<file path="src/rtl/coin_input_conditioner.sv">
// coin_input_conditioner: synchronise, debounce and gate coin-slot switches into single-cycle coin pulses
// Channel index 0 is the 0.5 coin and index 1 is the 1 coin; all outputs are registered.
module coin_input_conditioner #(
    parameter int DEBOUNCE_CYCLES = 4,
    parameter int CNT_W = 8
) (
    input  logic             clk,
    input  logic             reset,
    input  logic             coin_05_raw,
    input  logic             coin_1_raw,
    input  logic             inhibit,
    output logic             coin_05,
    output logic             coin_1,
    output logic             coin_reject,
    output logic [CNT_W-1:0] count_05,
    output logic [CNT_W-1:0] count_1
);
    localparam logic [7:0] LAST = 8'(DEBOUNCE_CYCLES - 1);
    localparam logic [CNT_W-1:0] MAX = '1;
    logic [1:0] r_meta;
    logic [1:0] r_sync;
    logic [1:0] r_lvl;
    logic [1:0] r_lvl_d;
    logic [7:0] r_cnt [2];
    logic       r_pend;
    logic [1:0] w_ev;
    logic       w_acc_05;
    logic       w_acc_1;
    assign w_ev = r_lvl & ~r_lvl_d;
    assign w_acc_1 = w_ev[1] & ~inhibit;
    // a 0.5 coin that collided with a 1 coin is deferred one cycle and then issued unconditionally
    assign w_acc_05 = (w_ev[0] & ~inhibit & ~w_ev[1]) | r_pend;
    always_ff @(posedge clk) begin
        if (reset) begin
            r_meta      <= '0;
            r_sync      <= '0;
            r_lvl       <= '0;
            r_lvl_d     <= '0;
            r_cnt[0]    <= '0;
            r_cnt[1]    <= '0;
            r_pend      <= 1'b0;
            coin_05     <= 1'b0;
            coin_1      <= 1'b0;
            coin_reject <= 1'b0;
            count_05    <= '0;
            count_1     <= '0;
        end else begin
            r_meta  <= {coin_1_raw, coin_05_raw};
            r_sync  <= r_meta;
            r_lvl_d <= r_lvl;
            for (int i = 0; i < 2; i++) begin
                if (r_sync[i] == r_lvl[i]) begin
                    r_cnt[i] <= '0;
                end else if (r_cnt[i] == LAST) begin
                    r_lvl[i] <= r_sync[i];
                    r_cnt[i] <= '0;
                end else begin
                    r_cnt[i] <= r_cnt[i] + 8'd1;
                end
            end
            r_pend      <= w_ev[0] & w_ev[1] & ~inhibit;
            coin_1      <= w_acc_1;
            coin_05     <= w_acc_05;
            coin_reject <= (|w_ev) & inhibit;
            if (w_acc_1 && count_1 != MAX) count_1 <= count_1 + 1'b1;
            if (w_acc_05 && count_05 != MAX) count_05 <= count_05 + 1'b1;
        end
    end
endmodule

</file>
<file path="config.mk">
export PLATFORM = asap7
export DESIGN_NAME = coin_input_conditioner
export DESIGN_NICKNAME = d
export VERILOG_FILES = /design/src/rtl/coin_input_conditioner.sv
export SDC_FILE = /design/constraint.sdc
export NUM_CORES = 1
export LEC_CHECK = 0
export BUFFER_PORTS_ARGS = -buffer_cell BUFx2_ASAP7_75t_R
export CORE_ASPECT_RATIO = 1.75
export CORE_MARGIN = 1
export CORE_UTILIZATION = 52
export CORNER = TC
export CTS_CLUSTER_DIAMETER = 50
export DETAILED_ROUTE_END_ITERATION = 10
export PLACE_DENSITY = 0.8
export SKIP_LAST_GASP = 1
export SYNTH_ARGS = -nofsm -noshare
export SYNTH_HDL_FRONTEND = slang
export SYNTH_SLANG_ARGS = --single-unit
</file>
<file path="constraint.sdc">
# times in ps, capacitances in fF
create_clock -name clk -period 225 [get_ports clk]
set_input_delay 11.25 -clock clk [delete_from_list [all_inputs] [get_ports clk]]
set_output_delay 11.25 -clock clk [all_outputs]
set_load 10 [all_outputs]
</file>
==> summary by stage <==
STA
The worst clock skew on the final layout is 6.18 ps. Setup repair after global routing could not meet its margin everywhere. The smallest clock period supported by the final layout is computed as 227 ps. Hold is met by 4.12 ps. The setup-violating endpoint count in the final report is 1. After routing, the total negative slack on setup checks comes to -1.66 ps.

The achievable clock frequency is 4.41 GHz. The hold violation count in the final report is 0. For the pin with the worst max-slew slack, the measured transition is 68.6 ps. The portion of the clock cycle consumed by the worst path in the final layout is 101%. The worst slew margin relative to its limit is 78.6%. The count of final max-slew check failures is 0.

The final critical-path setup slack is -1.66 ps.

Setup path
The worst-case reg-to-reg path depth is 5. The data required time at the worst endpoint is 273 ps. The worst register-to-register path ends at r_cnt[0][7]. The critical path ends at r_cnt[0][7]. The worst setup path is captured at a register.

The startpoint-to-endpoint class of the critical path is reg2reg. The worst setup path is launched from a register. The worst endpoint data arrival time is 275 ps. Of all nets on the critical path, the largest fanout is 2. The worst reg2reg path startpoint is r_cnt[0][0]. Across all register-to-register paths, the minimum setup slack is -2 ps. The worst setup path startpoint is r_cnt[0][0].

Global route
The total global routing overflow is 0. The via count of the first global-routing pass came to 1896. The first global-routing pass estimated 726 um of wire. The largest net degree at the start of global routing is 17. The global-route usage over all layers is 6.20%.

Logic synthesis
When the netlist entered floorplanning its net count stood at 208. The post-synthesis async set-or-reset flop share is 0%. The synthesized netlist contains 30 unique library cells. The number of register bits inferred by synthesis is 44.

In this run the cell area of the synthesized design comes to 27.5 um^2. After synthesis, the mean cell area works out to 0.135 um^2. The synthesized instance count is 203. The number of warnings issued by yosys is 1. The sequential fraction of the synthesis area is 46.7%. The dominant register cell in the synthesized netlist is DFFHQNx1_ASAP7_75t_R.

Clocking
The clock sink count is 44. The clock latency at the later pin of the worst-skew pair is 55 ps. The number of H-tree levels is 2. Clock-pin slew was measured on the worst setup and hold paths at 41 ps.

TritonCTS built the clock tree. Counting along the longest clock path gives a buffer depth of 2. The number of buffers inserted during clock tree synthesis is 5. The library cell used as clock root buffer is BUFx2_ASAP7_75t_R.

Detailed routing
After detailed routing, the average wire length per cell comes to 1.22 um. Using the TritonRoute via totals, the vias-per-cell ratio works out to 5.43. The length of the first detailed-routing pass in iterations is 2. The number of violations reported at the end of detailed-routing iteration 0 is 22. The post-detailed-route DRC marker count is 0. The number of nets still failing antenna checks after routing is 0.

Wires add up to 419 um. Detailed routing inserted a total of 1868 vias.

Die
The die covers 87.0 um^2. The initial utilization of the core area, before any placement, comes to 53.3%. 24 I/O pins were placed. After floorplanning, the core was divided into 35 placement rows. Measured along the y axis, the die boundary spans 11.6 um. The region available for standard cell placement spans 51.5 um^2. The die outline width is 7.49 um.

Finish
The filler cells instantiated in the layout total 271. In the final design database the tool counted 278 nets. The area growth from synthesis to final layout is 28.7%. The number of diodes is 0. The share of layout cells above drive strength 1 is 39.8%.

The finished layout cell area is 35.4 um^2.

Placed design
Summing all placed instances gives a cell area of 34.0 um^2. The detailed placement HPWL is 324 um. The final weighted congestion in routability-driven placement is 0.519.

The count of buffers added on input and output ports is 23.

Job
The number of maximum-capacitance violations is 0.

Worst hold path
The worst min-delay path category is in2reg.

Pwr
IR analysis of the VDD net gives a maximum drop of 6690 uV. In this run the power density over the cells is 10300 nW/um^2. The leakage power of the design is 0.0361 uW.

Outcome
The run finished, with violations left. The checks that failed: setup timing.
-- power breakdown --
group          switching [uW]  internal [uW]  total (uW)
sequential              0.754            230         231
clock                    72.1           47.5         120
combinational            6.37           5.57        12.0
-- routing by layer --
layer  share of wire [%]  routed length, um  GRT usage [%]  vias up
M2                    35                148           10.9      981
M6                     0                  0              0        0
M7                     0                  0              0        -
M4                   5.0                 21           1.72       17
M1                     -                  -              -      817
M5                   3.8                 16           2.30        0
M3                    55                232           14.8       53
-- cell usage in the layout, fill, tap and decap left out, drive strengths merged --
cell | Yosys | layout
XOR2 | 2 | 2
NAND2 | 13 | 13
OR4 | 12 | 12
AND4 | 4 | 4
BUF | 5 | 75
XNOR2 | 6 | 6
DFFHQN | 44 | 44
AO22 | 1 | 1
AO21 | 5 | 5
OR2 | 4 | 4
AND2 | 10 | 10
OA21 | 4 | 4
INV | 28 | 29
NOR3 | 3 | 3
OAI21 | 4 | 4
AOI211 | 2 | 2
AND3 | 16 | 16
AOI21 | 2 | 2
OA211 | 3 | 3
OR5 | 1 | 1
AND5 | 2 | 2
NOR2 | 17 | 17
OA31 | 1 | 1
OR3 | 14 | 14
-- synthesized netlist by cell type, types with 3 or more instances --
library cell,n,area (um^2)
DFFHQNx1_ASAP7_75t_R,44,12.8
INVx1_ASAP7_75t_R,28,1.22
NOR2x1_ASAP7_75t_R,16,1.40
AND3x1_ASAP7_75t_R,15,1.31
OR3x1_ASAP7_75t_R,14,1.22
NAND2x1_ASAP7_75t_R,13,1.14
OR4x1_ASAP7_75t_R,11,1.12
AND2x2_ASAP7_75t_R,8,0.700
AO21x1_ASAP7_75t_R,5,0.437
XNOR2x2_ASAP7_75t_R,5,0.802
AND4x1_ASAP7_75t_R,4,0.408
BUFx2_ASAP7_75t_R,4,0.292
OA21x2_ASAP7_75t_R,4,0.408
OAI21x1_ASAP7_75t_R,4,0.467
OR2x2_ASAP7_75t_R,4,0.350
NOR3x1_ASAP7_75t_R,3,0.481
OA211x2_ASAP7_75t_R,3,0.350
-- cell families after synthesis --
group | Yosys count | share of synthesized area (%)
xor+xnor | 8 | 4.72
buf+inv | 33 | 5.84
flops | 44 | 46.7
compound gates | 22 | 9.45
simple gates | 96 | 33.3
-- stage by stage --
step,instances,worst slack (ps),power (uW),util [%]
6_report,344,-1.66,363,68.6
5_1_grt,344,-6.72,371,68.6
4_1_cts,343,1.02,365,68.4
3_5_place_dp,327,3.04,252,65.9
3_3_place_gp,327,7.21,252,65.9
2_1_floorplan,203,-25.0,249,-
-- critical path, cell delays in order (launching register included) --
cell and delay, ps:
DFFHQNx1_ASAP7_75t_R 61, OR4x1_ASAP7_75t_R 45, OR3x1_ASAP7_75t_R 35, OR2x2_ASAP7_75t_R 27
XOR2x2_ASAP7_75t_R 34, AND2x4_ASAP7_75t_R 18
-- area by class of cell --
| class | instances | area (um^2) | share of cell area (%) |
|---|---|---|---|
| inverter | 28 | 1.22 | 3.46 |
| multi-input combinational | 126 | 13.0 | 36.9 |
| timing repair buffer | 68 | 5.50 | 15.5 |
| clock buffer | 7 | 0.642 | 1.81 |
| sequential | 44 | 12.8 | 36.3 |
| tap | 70 | 2.04 | 5.77 |
| clock inverter | 1 | 0.0729 | 0.206 |
-- registers in the layout, indices dropped and copies added (netlist names) --
name and flops:
coin_05 1, coin_1 1, coin_reject 1, count_05 8, count_1 8, r_cnt 16
r_lvl 2, r_lvl_d 2, r_meta 2, r_pend 1, r_sync 2
-- how the worst min path moves through the flow --
stage	startpoint	to	slack (ps)	cells past startpoint
after floorplan	inhibit	coin_reject	13	1
after global placement	coin_1_raw	r_meta[1]	34	2
after detailed placement	coin_05_raw	r_meta[0]	34	2
after CTS	coin_05_raw	r_meta[0]	2	4
after global routing	coin_1_raw	r_meta[1]	0.3	4
final	coin_05_raw	r_meta[0]	4	4
-- repair_timing --
action,in CTS,in global routing
hold endpoints to repair,8,0
setup buffers,0,1
hold buffers,8,0
gates resized for setup,0,1
endpoints found under the setup margin,0,4
No activity file was read; power rests on OpenSTA's default activity.
